**config.mk**
```make
export PLATFORM = asap7
export DESIGN_NAME = tmr_voter_seq_flat
export DESIGN_NICKNAME = d
export VERILOG_FILES = /design/src/rtl/tmr_voter_seq_if.sv /design/src/rtl/tmr_voter_seq.sv /design/src/flat_wrapper.sv
export SDC_FILE = /design/constraint.sdc
export NUM_CORES = 1
export LEC_CHECK = 0
export CORE_ASPECT_RATIO = 1.4
export CORE_MARGIN = 1
export CORE_UTILIZATION = 50
export CORNER = BC
export DETAILED_ROUTE_END_ITERATION = 16
export DONT_BUFFER_PORTS = 1
export PLACE_DENSITY_LB_ADDON = 0.15
export SYNTH_ARGS = -nofsm -noshare
export SYNTH_HDL_FRONTEND = slang
export SYNTH_SLANG_ARGS = --single-unit
```
**constraint.sdc**
```tcl
# times in ps, capacitances in fF
create_clock -name clk -period 270 [get_ports clk]
set_input_delay 27 -clock clk [delete_from_list [all_inputs] [get_ports clk]]
set_output_delay 27 -clock clk [all_outputs]
set_load 1 [all_outputs]
```
**src/rtl/tmr_voter_seq_if.sv**
```systemverilog
`default_nettype none
// ============================================================================
//  Module   : tmr_voter_seq_if
//  Purpose  : Sample/vote/status bundle between the three datapath replicas,
//             the registered TMR voter and its supervisor.
//  Revision : 1.0  initial release
// ============================================================================
interface tmr_voter_seq_if #(
    parameter int WIDTH = 20,
    parameter int CNT_W = 8
);
    logic             in_valid;
    logic [WIDTH-1:0] a;
    logic [WIDTH-1:0] b;
    logic [WIDTH-1:0] c;
    logic             clr_faults;
    logic             out_valid;
    logic [WIDTH-1:0] v;
    logic [1:0]       error;
    logic             multi_fail;
    logic [2:0]       fault_mask;
    logic [CNT_W-1:0] err_cnt_a;
    logic [CNT_W-1:0] err_cnt_b;
    logic [CNT_W-1:0] err_cnt_c;

    // Producer/supervisor side
    modport master (
        output in_valid, a, b, c, clr_faults,
        input  out_valid, v, error, multi_fail, fault_mask,
        input  err_cnt_a, err_cnt_b, err_cnt_c
    );

    // Voter side
    modport slave (
        input  in_valid, a, b, c, clr_faults,
        output out_valid, v, error, multi_fail, fault_mask,
        output err_cnt_a, err_cnt_b, err_cnt_c
    );
endinterface
`default_nettype wire

```
**src/rtl/tmr_voter_seq.sv**
```systemverilog
`default_nettype none
// ============================================================================
//  Module   : tmr_voter_seq
//  Purpose  : Registered TMR voter with per-channel fault tracking. A channel
//             that is the minority FAULT_THRESH times in a row is retired
//             (sticky) and the voter degrades to duplex comparison.
//  Revision : 1.0  initial release
// ============================================================================
module tmr_voter_seq #(
    parameter int WIDTH        = 20,
    parameter int FAULT_THRESH = 4,
    parameter int CNT_W        = 8
) (
    input  wire            clk,
    input  wire            rst_n,
    tmr_voter_seq_if.slave bus
);

    localparam logic [CNT_W-1:0] c_thresh = CNT_W'(FAULT_THRESH);
    localparam logic [CNT_W-1:0] c_one    = CNT_W'(1);
    localparam logic [CNT_W-1:0] c_max    = '1;

    logic             r_out_valid;
    logic [WIDTH-1:0] r_v;
    logic [1:0]       r_error;
    logic             r_multi_fail;
    logic [2:0]       r_fault_mask;
    logic [CNT_W-1:0] r_cnt    [3];
    logic [CNT_W-1:0] r_streak [3];

    logic [2:0]       w_mask_eff;
    logic [CNT_W-1:0] w_cnt_eff [3];
    logic [CNT_W-1:0] w_str_eff [3];
    logic [WIDTH-1:0] w_v_nxt;
    logic [1:0]       w_err_nxt;
    logic             w_mf_nxt;
    logic [2:0]       w_mask_nxt;
    logic [CNT_W-1:0] w_cnt_nxt [3];
    logic [CNT_W-1:0] w_str_nxt [3];

    logic             w_eq_ab;
    logic             w_eq_ac;
    logic             w_eq_bc;
    logic [WIDTH-1:0] w_majority;
    logic             w_min_hit;
    logic [1:0]       w_min_idx;
    logic [WIDTH-1:0] w_min_val;

    assign w_eq_ab    = (bus.a == bus.b);
    assign w_eq_ac    = (bus.a == bus.c);
    assign w_eq_bc    = (bus.b == bus.c);
    assign w_majority = (bus.a & bus.b) | (bus.a & bus.c) | (bus.b & bus.c);

    // Identify a single dissenting channel (index 0=A,1=B,2=C) and the value
    // the other two agree on; no hit when all agree or all disagree.
    always_comb begin
        w_min_hit = 1'b0;
        w_min_idx = 2'd0;
        w_min_val = bus.b;
        if (w_eq_ab && w_eq_bc) begin
            w_min_hit = 1'b0;
        end else if (w_eq_bc) begin
            w_min_hit = 1'b1;
            w_min_idx = 2'd0;
            w_min_val = bus.b;
        end else if (w_eq_ac) begin
            w_min_hit = 1'b1;
            w_min_idx = 2'd1;
            w_min_val = bus.a;
        end else if (w_eq_ab) begin
            w_min_hit = 1'b1;
            w_min_idx = 2'd2;
            w_min_val = bus.a;
        end
    end

    // Vote and status next-state. A clear pulse is applied first so that a
    // sample arriving in the same cycle is voted against the cleared state.
    always_comb begin
        w_mask_eff = bus.clr_faults ? 3'b000 : r_fault_mask;
        for (int i = 0; i < 3; i++) begin
            w_cnt_eff[i] = bus.clr_faults ? '0 : r_cnt[i];
            w_str_eff[i] = bus.clr_faults ? '0 : r_streak[i];
        end

        w_v_nxt    = r_v;
        w_err_nxt  = r_error;
        w_mf_nxt   = r_multi_fail;
        w_mask_nxt = w_mask_eff;
        for (int i = 0; i < 3; i++) begin
            w_cnt_nxt[i] = w_cnt_eff[i];
            w_str_nxt[i] = w_str_eff[i];
        end

        if (bus.in_valid) begin
            w_err_nxt = 2'd0;
            w_mf_nxt  = 1'b0;
            case (w_mask_eff)
                3'b000: begin
                    if (w_eq_ab && w_eq_bc) begin
                        w_v_nxt = bus.a;
                        for (int i = 0; i < 3; i++) begin
                            w_str_nxt[i] = '0;
                        end
                    end else if (w_min_hit) begin
                        w_v_nxt   = w_min_val;
                        w_err_nxt = w_min_idx + 2'd1;
                        for (int i = 0; i < 3; i++) begin
                            if (2'(i) == w_min_idx) begin
                                w_str_nxt[i] = (w_str_eff[i] == c_max) ? c_max : w_str_eff[i] + c_one;
                                w_cnt_nxt[i] = (w_cnt_eff[i] == c_max) ? c_max : w_cnt_eff[i] + c_one;
                                if (w_str_nxt[i] >= c_thresh) begin
                                    w_mask_nxt[i] = 1'b1;
                                end
                            end else begin
                                w_str_nxt[i] = '0;
                            end
                        end
                    end else begin
                        // No two channels agree: best-effort bitwise majority
                        w_v_nxt  = w_majority;
                        w_mf_nxt = 1'b1;
                    end
                end
                // Duplex: a disagreement cannot be attributed, so v holds
                3'b001: begin
                    if (w_eq_bc) w_v_nxt = bus.b;
                    else         w_mf_nxt = 1'b1;
                end
                3'b010: begin
                    if (w_eq_ac) w_v_nxt = bus.a;
                    else         w_mf_nxt = 1'b1;
                end
                3'b100: begin
                    if (w_eq_ab) w_v_nxt = bus.a;
                    else         w_mf_nxt = 1'b1;
                end
                // Two or more retired. Only one channel can retire per TMR
                // vote and duplex never retires, so this is unreachable in
                // practice; kept as a defined fallback.
                default: begin
                    w_mf_nxt = 1'b1;
                    if (!w_mask_eff[0])      w_v_nxt = bus.a;
                    else if (!w_mask_eff[1]) w_v_nxt = bus.b;
                    else if (!w_mask_eff[2]) w_v_nxt = bus.c;
                    else                     w_v_nxt = bus.a;
                end
            endcase
        end
    end

    // Output and status registers; one cycle of latency, async reset
    always_ff @(posedge clk or negedge rst_n) begin
        if (!rst_n) begin
            r_out_valid  <= 1'b0;
            r_v          <= '0;
            r_error      <= 2'd0;
            r_multi_fail <= 1'b0;
            r_fault_mask <= 3'b000;
            for (int i = 0; i < 3; i++) begin
                r_cnt[i]    <= '0;
                r_streak[i] <= '0;
            end
        end else begin
            r_out_valid  <= bus.in_valid;
            r_v          <= w_v_nxt;
            r_error      <= w_err_nxt;
            r_multi_fail <= w_mf_nxt;
            r_fault_mask <= w_mask_nxt;
            for (int i = 0; i < 3; i++) begin
                r_cnt[i]    <= w_cnt_nxt[i];
                r_streak[i] <= w_str_nxt[i];
            end
        end
    end

    assign bus.out_valid  = r_out_valid;
    assign bus.v          = r_v;
    assign bus.error      = r_error;
    assign bus.multi_fail = r_multi_fail;
    assign bus.fault_mask = r_fault_mask;
    assign bus.err_cnt_a  = r_cnt[0];
    assign bus.err_cnt_b  = r_cnt[1];
    assign bus.err_cnt_c  = r_cnt[2];

endmodule
`default_nettype wire

```
**src/flat_wrapper.sv**
```systemverilog
// flat-port wrapper written by rule: the top's interface ports become plain ports
module tmr_voter_seq_flat 
#(
    parameter int WIDTH        = 20,
    parameter int FAULT_THRESH = 4,
    parameter int CNT_W        = 8
)
  (clk, rst_n, bus_in_valid, bus_a, bus_b, bus_c, bus_clr_faults, bus_out_valid, bus_v, bus_error, bus_multi_fail, bus_fault_mask, bus_err_cnt_a, bus_err_cnt_b, bus_err_cnt_c);
  tmr_voter_seq_if #(.WIDTH(WIDTH), .CNT_W(CNT_W)) bus_i ();
  input  wire clk;
  input  wire rst_n;
  input wire logic [$bits(bus_i.in_valid)-1:0] bus_in_valid;
  input wire logic [$bits(bus_i.a)-1:0] bus_a;
  input wire logic [$bits(bus_i.b)-1:0] bus_b;
  input wire logic [$bits(bus_i.c)-1:0] bus_c;
  input wire logic [$bits(bus_i.clr_faults)-1:0] bus_clr_faults;
  output wire logic [$bits(bus_i.out_valid)-1:0] bus_out_valid;
  output wire logic [$bits(bus_i.v)-1:0] bus_v;
  output wire logic [$bits(bus_i.error)-1:0] bus_error;
  output wire logic [$bits(bus_i.multi_fail)-1:0] bus_multi_fail;
  output wire logic [$bits(bus_i.fault_mask)-1:0] bus_fault_mask;
  output wire logic [$bits(bus_i.err_cnt_a)-1:0] bus_err_cnt_a;
  output wire logic [$bits(bus_i.err_cnt_b)-1:0] bus_err_cnt_b;
  output wire logic [$bits(bus_i.err_cnt_c)-1:0] bus_err_cnt_c;
  assign bus_i.in_valid = bus_in_valid;
  assign bus_i.a = bus_a;
  assign bus_i.b = bus_b;
  assign bus_i.c = bus_c;
  assign bus_i.clr_faults = bus_clr_faults;
  assign bus_out_valid = bus_i.out_valid;
  assign bus_v = bus_i.v;
  assign bus_error = bus_i.error;
  assign bus_multi_fail = bus_i.multi_fail;
  assign bus_fault_mask = bus_i.fault_mask;
  assign bus_err_cnt_a = bus_i.err_cnt_a;
  assign bus_err_cnt_b = bus_i.err_cnt_b;
  assign bus_err_cnt_c = bus_i.err_cnt_c;
  tmr_voter_seq #(.WIDTH(WIDTH), .FAULT_THRESH(FAULT_THRESH), .CNT_W(CNT_W)) u_core (.clk(clk), .rst_n(rst_n), .bus(bus_i));
endmodule
```
==> flow_summary.yaml, run 1 <==
routing:
  wirelength_mm: 2.53
  routedWlPerCell_um: 2.69
  vias: 7636
  ant_nets: 0
  via_per_inst: 8.11
  first_pass_iters: 4
  drt-initial-drc-count: 183
  drc: 0
placed_design:
  routabilityCongestion: 0.553
  portBuffers: 0
  dpl.hpwl_mm: 1.76
setup_path:
  path_cells: "BUFx3 > MAJx2 > NOR2x1 > BUFx3 > OA21x2 > AO21x1 > OA21x2"
  cp.arrival_ps: 275
  path_class: "register to register"
  slowest_stage: "DFFASRHQNx1"
  endpoint_kind: "register"
  crit_fanout: 25
  cpPeakStageDelay_ps: 44
  required_ps: 306
  cp-start-kind: "register"
clock_network:
  insertion_delay_ps: 49
  cts.sinks: 75
  cts_setup_buffers: 0
  htree_levels: 3
  postCtsHoldBufs: 15
  cts_tree: "built"
  cts_inserted_buffers: 9
  cts_max_path_buffers: 2
  ctsRootBufferMaster: "BUFx4"
  clkSlewWorstSetupHoldPaths_ps: 19
global_routing:
  grt_first_pass_wirelength_mm: 3.84
  grt_pass1_vias: 7147
  grt-ovfl-total: 0
  global_route.usage.total: 0.120
  grt_max_degree: 65
power:
  comb_power_share: 0.224
  switchingPower_uw: 251
  leakagePower_nw: 64.2
  seq_power_share: 0.368
  p_clk_frac: 0.408
  p_total_uw: 783
  switching_share: 0.320
  p_per_area_nw_per_um2: 7460
  p_int_uw: 532
  ir_drop_uv: 2640
timing:
  period_share: 0.885
  grt_setup_unrepaired: "false"
  max_slew.worst_pin.slew_ps: 161
  slew_viol_final: 0
  finalSetupViolations: 0
  finalHoldViolCount: 0
  maxSlewHeadroom: 0.495
  fin_crit_ps: 239
  fmax_ghz: 4.18
  skew_ps: 3.60
  setup_tns_ps: 0
run_status:
  status: "finished clean"
yosys:
  syn_avg_cell_area_um2: 0.131
  synthArstFlopShare: 1.00
  synth-main-ff-cell: "DFFASRHQNx1"
  yosys.area_share.simple: 0.228
  synth_cells: 739
  synth_cell_types: 38
  ys_ff_latch: 75
  yosys_warnings: 1
  netlist_area_um2: 96.6
  ys_top_cells_by_area: "DFFASRHQNx1 (29%), XOR2x2 (7.3%), OA21x2 (6.8%)"
  yosys.area_share.xor_xnor: 0.125
  yosysMostFrequentCell: "DFFASRHQNx1"
  synth_comb_area_leader: "compound AO/OA/AOI/OAI gates"
  yosys.area.top_type: "DFFASRHQNx1"
  ys_seq_area_frac: 0.294
  synth_compound_area_frac: 0.257
  synth.top_cell.area_share: 0.294
  synthAdderAreaFrac: 0.0285
  synthTopCellsByCount: "DFFASRHQNx1 (75), INVx1 (71), OA21x2 (64)"
layout:
  drive_above_1_share: 0.402
  nNetsFinal: 880
  num_antenna_cells: 0
  fillers: 1030
  ff_latch_area_um2: 28.4
  multi_input_area_um2: 61.6
  area_growth_pct: 8.74
floorplanning:
  num_rows: 60
  io_pins: 115
  initial_utilization: 0.509
  dieHeight_um: 18.4
  core_um2: 190
  die_w_um: 13.7
  die_area_um2: 253
worst_hold_path:
  hold_path.class: "input pin to register"
job:
  cap_violations: 0
==> metrics by stage <==
| stage | std cells | setup slack, ps | instance area (um^2) | hold slack [ps] | util |
|---|---|---|---|---|---|
| 6_report | 941 | 31.0 | 105 | 2.60 | 0.553 |
| 5_1_grt | 941 | 26.3 | 105 | 0.367 | 0.553 |
| 4_1_cts | 941 | 34.2 | 105 | 0.111 | 0.553 |
| 3_5_place_dp | 910 | 30.3 | 102 | 13.9 | 0.537 |
| 3_3_place_gp | 910 | 31.9 | 102 | 13.9 | 0.537 |
| 2_1_floorplan | 813 | 37.2 | 99.8 | 10.1 | - |
==> flip-flops by register name, summed over array words and instances, names as in the netlist <==
register and cells:
u_core.bus.err_cnt_a 8, u_core.bus.out_valid 1, u_core.bus.v 20, u_core.bus.multi_fail 1
u_core.r_streak 24, u_core.bus.error 2, u_core.bus.fault_mask 3, u_core.bus.err_cnt_b 8
u_core.bus.err_cnt_c 8
==> area by class of cell <==
| cell class | instances | area share |
|---|---|---|
| Multi-Input combinational cell | 548 | 0.586 |
| Clock buffer | 12 | 0.0149 |
| Sequential cell | 75 | 0.271 |
| Clock inverter | 4 | 0.00333 |
| Inverter | 71 | 0.0296 |
| Tap cell | 120 | 0.0333 |
| Timing Repair Buffer | 36 | 0.0305 |
| Tie cell | 75 | 0.0312 |
==> cells by family after synthesis <==
kind of cell	after synthesis
xor gates and xnor gates	75
and+or+nand+nor	238
buffers and inverters	115
AOI/OAI and AO/OA	214
DFF	75
adders and majority gates	21
other	1
==> power by group through the flow <==
stage,sequential [mW],combinational (mW),clock (mW)
2_1_floorplan,0.294,0.153,0
3_3_place_gp,0.296,0.156,0
3_5_place_dp,0.296,0.156,0
4_1_cts,0.288,0.176,0.322
5_1_grt,0.289,0.182,0.334
6_report,0.288,0.175,0.320
==> layer usage <==
metal  part of all wire  GRT usage  routed length (um)
M6                    0          0                   0
M2                 0.29      0.218                 742
M5                0.058     0.0452                 148
M3                 0.55      0.280                1390
M7                    0          0                   0
M4                 0.10     0.0354                 252
==> cell usage in the layout (no fill, tap or decap), drive strengths merged <==
master     netlist  routed
DFFASRHQN       75      75
TIEHI            1      75
INV             71      75
OA21            64      64
OR2             57      57
BUF             44      48
AO21            46      46
XOR2            44      44
NAND2           36      36
XNOR2           31      31
NOR2            29      29
OR4             28      28
OR3             27      27
AND2            21      21
AO32            21      21
MAJ             21      21
AND3            20      20
AO222           20      20
OA211           14      14
OAI21           13      13
AO221           13      13
OAI22           11      11
AND4             9       9
OR5              7       7
AOI21            7       7
AND5             2       2
NOR3             1       1
AO31             1       1
AO33             1       1
AO22             1       1
NAND3            1       1
AOI22            1       1
OA22             1       1
==> worst paths after layout <==
kind / startpoint / end / slack [ps] / depth (start not counted)
max reg2reg: u_core.bus.fault_mask[1]$_DFF_PN0_ / u_core.bus.v[16]$_DFFE_PN0P_ / 31 / 7
max: u_core.bus.fault_mask[1]$_DFF_PN0_ / u_core.bus.v[16]$_DFFE_PN0P_ / 31 / 7
max in group asynchronous: rst_n / u_core.bus.v[2]$_DFFE_PN0P_ / 218 / 3
min in group asynchronous: rst_n / u_core.bus.v[18]$_DFFE_PN0P_ / 3 / 3
min reg2reg: u_core.bus.err_cnt_c[7]$_DFF_PN0_ / u_core.bus.err_cnt_c[7]$_DFF_PN0_ / 40 / 1
min: bus_in_valid / u_core.bus.error[1]$_DFFE_PN0P_ / 3 / 2
==> critical path: cells and delay by family, from the launching register on <==
| kind | cells | cell delay (ps) |
|---|---|---|
| simple gates | 1 | 39 |
| compound gates | 3 | 48 |
| flops | 1 | 44 |
| fa+ha+maj | 1 | 28 |
| buf+inv | 2 | 61 |
No activity file was read; power rests on OpenSTA's default activity.
==> inputs of run 2 (changes only) <==
--- a/config.mk
+++ b/config.mk
@@ -12,6 +12,7 @@
 export DETAILED_ROUTE_END_ITERATION = 16
 export DONT_BUFFER_PORTS = 1
 export PLACE_DENSITY_LB_ADDON = 0.15
+export RECOVER_POWER = 100
 export SYNTH_ARGS = -nofsm -noshare
 export SYNTH_HDL_FRONTEND = slang
 export SYNTH_SLANG_ARGS = --single-unit
==> constraint.sdc (replaced) <==
# times in ps, capacitances in fF
create_clock -name clk -period 273 [get_ports clk]
set_input_delay 27.3 -clock clk [delete_from_list [all_inputs] [get_ports clk]]
set_output_delay 27.3 -clock clk [all_outputs]
set_load 1 [all_outputs]
==> flow_summary.yaml, run 2 (synthesis results as in run 1) <==
layout:
  num_antenna_cells: 0
  largest_reg_flops: 24
  design_area_um2: 104
  most-common-layout-cells: "DFFASRHQNx1 (75), TIEHIx1 (75), INVx1 (71)"
  regMostFlops: "u_core.r_streak"
  drive_above_1_share: 0.397
  nNetsFinal: 879
  area_growth_pct: 8.00
placed_design:
  dpl.hpwl_mm: 1.78
  routabilityCongestion: 0.566
  portBuffers: 0
  place_ws_ps: 19.0
  placed_cell_area_um2: 102
timing:
  max_slew.worst_pin.slew_ps: 267
  fin_crit_ps: 251
  finalSetupViolations: 0
  worst_slack_ps: 21.9
  finalHoldViolCount: 0
  grt_setup_unrepaired: "false"
  setup_tns_ps: 0
  skew_ps: 3.08
  fmax_ghz: 3.98
  slew_viol_final: 0
  maxSlewHeadroom: 0.165
  period_share: 0.920
routing:
  vias: 7676
  ant_nets: 0
  via_per_inst: 8.17
  drt-initial-drc-count: 190
  wirelength_mm: 2.53
  routedWlPerCell_um: 2.69
  first_pass_iters: 4
  drc: 0
setup_path:
  cp.arrival_ps: 297
  path_class: "register to register"
  cp_top_family: "simple AND/OR/NAND/NOR gates"
  required_ps: 319
  cp-start-kind: "register"
  endpoint_kind: "register"
  slowest_stage: "OR4x1"
  cpPeakStageDelay_ps: 46
  cp_num_buf_inv: 2
  path_cells: "BUFx2 > NOR2x1 > AND3x1 > OA21x2 > OR4x1 > BUFx6f > OR3x1 > AND2x2"
  crit_fanout: 20
worst_hold_path:
  hold_path.class: "input pin to register"
floorplanning:
  core_um2: 190
  initial_utilization: 0.509
  dieHeight_um: 18.4
  io_pins: 115
  num_rows: 60
  die_w_um: 13.7
  die_area_um2: 253
job:
  cap_violations: 0
power:
  p_per_area_nw_per_um2: 7210
  leakagePower_nw: 63.5
  ir_drop_uv: 2450
  p_total_uw: 751
clock_network:
  cts_tree: "built"
  clkSlewWorstSetupHoldPaths_ps: 19
  cts_max_path_buffers: 2
  htree_levels: 3
  cts.sinks: 75
  cts_inserted_buffers: 9
  ctsRootBufferMaster: "BUFx4"
  insertion_delay_ps: 49
global_routing:
  grt_max_degree: 74
  grt-ovfl-total: 0
  global_route.usage.total: 0.118
  grt_first_pass_wirelength_mm: 3.78
  grt_pass1_vias: 6933
run_status:
  status: "finished clean"
## run 2: final cells by class
class / instances / area [um^2]
fill: 1017 / 85.5
clock buffer: 12 / 1.46
tie: 75 / 3.28
sequential: 75 / 28.4
tap: 120 / 3.50
timing repair buffer: 35 / 2.95
multi-input combinational: 548 / 61.3
clock inverter: 3 / 0.248
inverter: 71 / 3.11
## run 2: stage by stage
step / instances / utilization / hold slack [ps]
finish: 939 / 0.549 / 5.00
global route: 939 / 0.549 / 2.43
CTS: 938 / 0.551 / 0.0854
detailed placement: 910 / 0.537 / 12.5
global placement: 910 / 0.537 / 14.1
floorplan: 813 / - / 10.4
## run 2: report_power, final
part	total, mW	internal, mW	switching [mW]
clock	0.295	0.139	0.156
combinational	0.172	0.0975	0.0742
sequential	0.285	0.275	0.0103
## run 2: repair_timing
item / 4_1_cts / 5_1_grt
hold endpoints to repair: 95 / 1
setup buffers: 0 / 0
hold buffers: 13 / 1
## run 2: worst paths after layout
check	from	to	slack, ps	cells past startpoint
max in group asynchronous	rst_n	u_core.bus.v[12]$_DFFE_PN0P_	151	4
worst max register to register	u_core.bus.fault_mask[0]$_DFF_PN0_	u_core.bus.v[0]$_DFFE_PN0P_	22	8
worst min-delay path	bus_clr_faults	u_core.r_streak[7]$_DFF_PN0_	5	3
worst max-delay path	u_core.bus.fault_mask[0]$_DFF_PN0_	u_core.bus.v[0]$_DFFE_PN0P_	22	8
worst min register to register	u_core.bus.err_cnt_c[7]$_DFF_PN0_	u_core.bus.err_cnt_c[7]$_DFF_PN0_	40	1
min in group asynchronous	rst_n	u_core.bus.v[11]$_DFFE_PN0P_	49	3
## run 2: tightest hold or removal path, cell delays in order
cell and delay [ps]:
OAI22x1 8, AO32x1 13, AO32x1 14
## run 2: per-layer routing
layer	wire, um	global-route usage	vias up
M2	732	0.220	4286
M7	0	0	-
M1	-	-	2725
M6	0	0	0
M5	147	0.0457	0
M3	1370	0.271	569
M4	273	0.0365	96
==> inputs of run 3 (changes only) <==
--- a/config.mk
+++ b/config.mk
@@ -12,7 +12,7 @@
 export DETAILED_ROUTE_END_ITERATION = 16
 export DONT_BUFFER_PORTS = 1
 export PLACE_DENSITY_LB_ADDON = 0.15
-export RECOVER_POWER = 100
+export RECOVER_POWER = 50
 export SYNTH_ARGS = -nofsm -noshare
 export SYNTH_HDL_FRONTEND = slang
 export SYNTH_SLANG_ARGS = --single-unit
==> flow_summary.yaml, run 3 (synthesis results as in run 1) <==
clock_network:
  cts_tree: "built"
  cts.sinks: 75
  htree_levels: 3
  cts_inserted_buffers: 9
  clkSlewWorstSetupHoldPaths_ps: 19
  ctsRootBufferMaster: "BUFx4"
  cts_max_path_buffers: 2
  insertion_delay_ps: 49
power:
  p_per_area_nw_per_um2: 7190
  ir_drop_uv: 2450
  leakagePower_nw: 63.9
routing:
  ant_nets: 0
  first_pass_iters: 4
  routedWlPerCell_um: 2.69
  via_per_inst: 8.13
  drt-initial-drc-count: 199
  drc: 0
  wirelength_mm: 2.52
  vias: 7636
timing:
  fmax_ghz: 4.14
  setup_tns_ps: 0
  maxSlewHeadroom: 0.165
  period_share: 0.885
  skew_ps: 3.49
  slew_viol_final: 0
  grt_setup_unrepaired: "false"
  finalSetupViolations: 0
  max_slew.worst_pin.slew_ps: 267
  fin_crit_ps: 242
  finalHoldViolCount: 0
  hold_ws_ps: 5.56
layout:
  fillers: 1012
  drive_above_1_share: 0.400
  multi_input_area_um2: 61.6
  area_growth_pct: 8.35
  num_antenna_cells: 0
  regMostFlops: "u_core.r_streak"
  largest_reg_flops: 24
  nNetsFinal: 879
  design_area_um2: 105
  most-common-layout-cells: "DFFASRHQNx1 (75), TIEHIx1 (75), INVx1 (71)"
  ff_latch_area_um2: 28.4
setup_path:
  r2r_end: "u_core.bus.v[1]$_DFFE_PN0P_"
  cp-start-kind: "register"
  endpoint_kind: "register"
  reg2reg_from: "u_core.bus.fault_mask[1]$_DFF_PN0_"
  crit_fanout: 20
  path_class: "register to register"
  required_ps: 319
  reg2reg_slack_ps: 31
  cp-startpoint: "u_core.bus.fault_mask[1]$_DFF_PN0_"
  cp.arrival_ps: 287
  crit_path_end: "u_core.bus.v[1]$_DFFE_PN0P_"
  reg2reg_depth: 8
worst_hold_path:
  hold_path.class: "input pin to register"
floorplanning:
  initial_utilization: 0.509
  io_pins: 115
  die_w_um: 13.7
  num_rows: 60
  core_um2: 190
  die_area_um2: 253
  dieHeight_um: 18.4
job:
  cap_violations: 0
global_routing:
  grt_first_pass_wirelength_mm: 3.78
  grt-ovfl-total: 0
  grt_pass1_vias: 6933
  global_route.usage.total: 0.118
  grt_max_degree: 74
placed_design:
  routabilityCongestion: 0.566
  dpl.hpwl_mm: 1.78
  placed_cell_area_um2: 102
  portBuffers: 0
run_status:
  status: "finished clean"
[run 3: per-stage QoR]
stage          instances   util  setup slack, ps  power (mW)
5_1_grt              939  0.551             29.2       0.773
3_3_place_gp         910  0.537             21.5       0.447
6_report             939  0.551             31.4       0.752
4_1_cts              938  0.551             38.6       0.756
2_1_floorplan        813      -             39.9       0.442
3_5_place_dp         910  0.537             19.0       0.448
[run 3: worst min-delay path by stage]
| stage | start | cells after the start | end | slack [ps] |
|---|---|---|---|---|
| 5_1_grt | bus_clr_faults | 3 | u_core.r_streak[7]$_DFF_PN0_ | 2 |
| 3_5_place_dp | rst_n | 0 | u_core.bus.v[5]$_DFFE_PN0P_ | 12 |
| 3_3_place_gp | rst_n | 0 | u_core.bus.v[17]$_DFFE_PN0P_ | 14 |
| 2_1_floorplan | rst_n | 0 | u_core.bus.err_cnt_a[0]$_DFF_PN0_ | 10 |
| 4_1_cts | bus_in_valid | 2 | u_core.bus.error[1]$_DFFE_PN0P_ | 0.09 |
| 6_report | bus_in_valid | 3 | u_core.bus.err_cnt_a[1]$_DFF_PN0_ | 6 |
[run 3: timing repair]
action	4_1_cts	5_1_grt
hold endpoints to repair	95	1
hold buffers	13	1
setup buffers	0	0
[run 3: per-layer routing]
metal  vias to the layer above  track usage  share of wire  wire length [um]
M1                        2725            -              -                 -
M2                        4246        0.220           0.29               735
M3                         566        0.271           0.55              1380
M4                          99       0.0365           0.11               269
M5                           0       0.0457          0.056               141
M6                           0            0              0                 0
M7                           -            0              0                 0
[run 3: report_power, final]
group | total (mW) | switching [mW] | internal, mW
combinational | 0.173 | 0.0750 | 0.0978
clock | 0.294 | 0.156 | 0.139
sequential | 0.285 | 0.0104 | 0.275
total | 0.752 | 0.241 | 0.511
[run 3: worst max-delay path: stages, from the launching register on]
cell	delay [ps]
DFFASRHQNx1	48
BUFx3	21
INVx1	27
OR4x1	18
AOI21x1	7
OR4x2	44
BUFx6f	24
OR3x1	25
AND2x2	14
[run 3: final cells by class]
cell class / instances / area share
clock inverters: 3 / 0.00237
multi-input cells: 548 / 0.588
tie cells: 75 / 0.0314
inverters: 71 / 0.0297
clock buffers: 12 / 0.0139
repair buffers: 35 / 0.0290
flip-flops and latches: 75 / 0.272
well taps: 120 / 0.0334
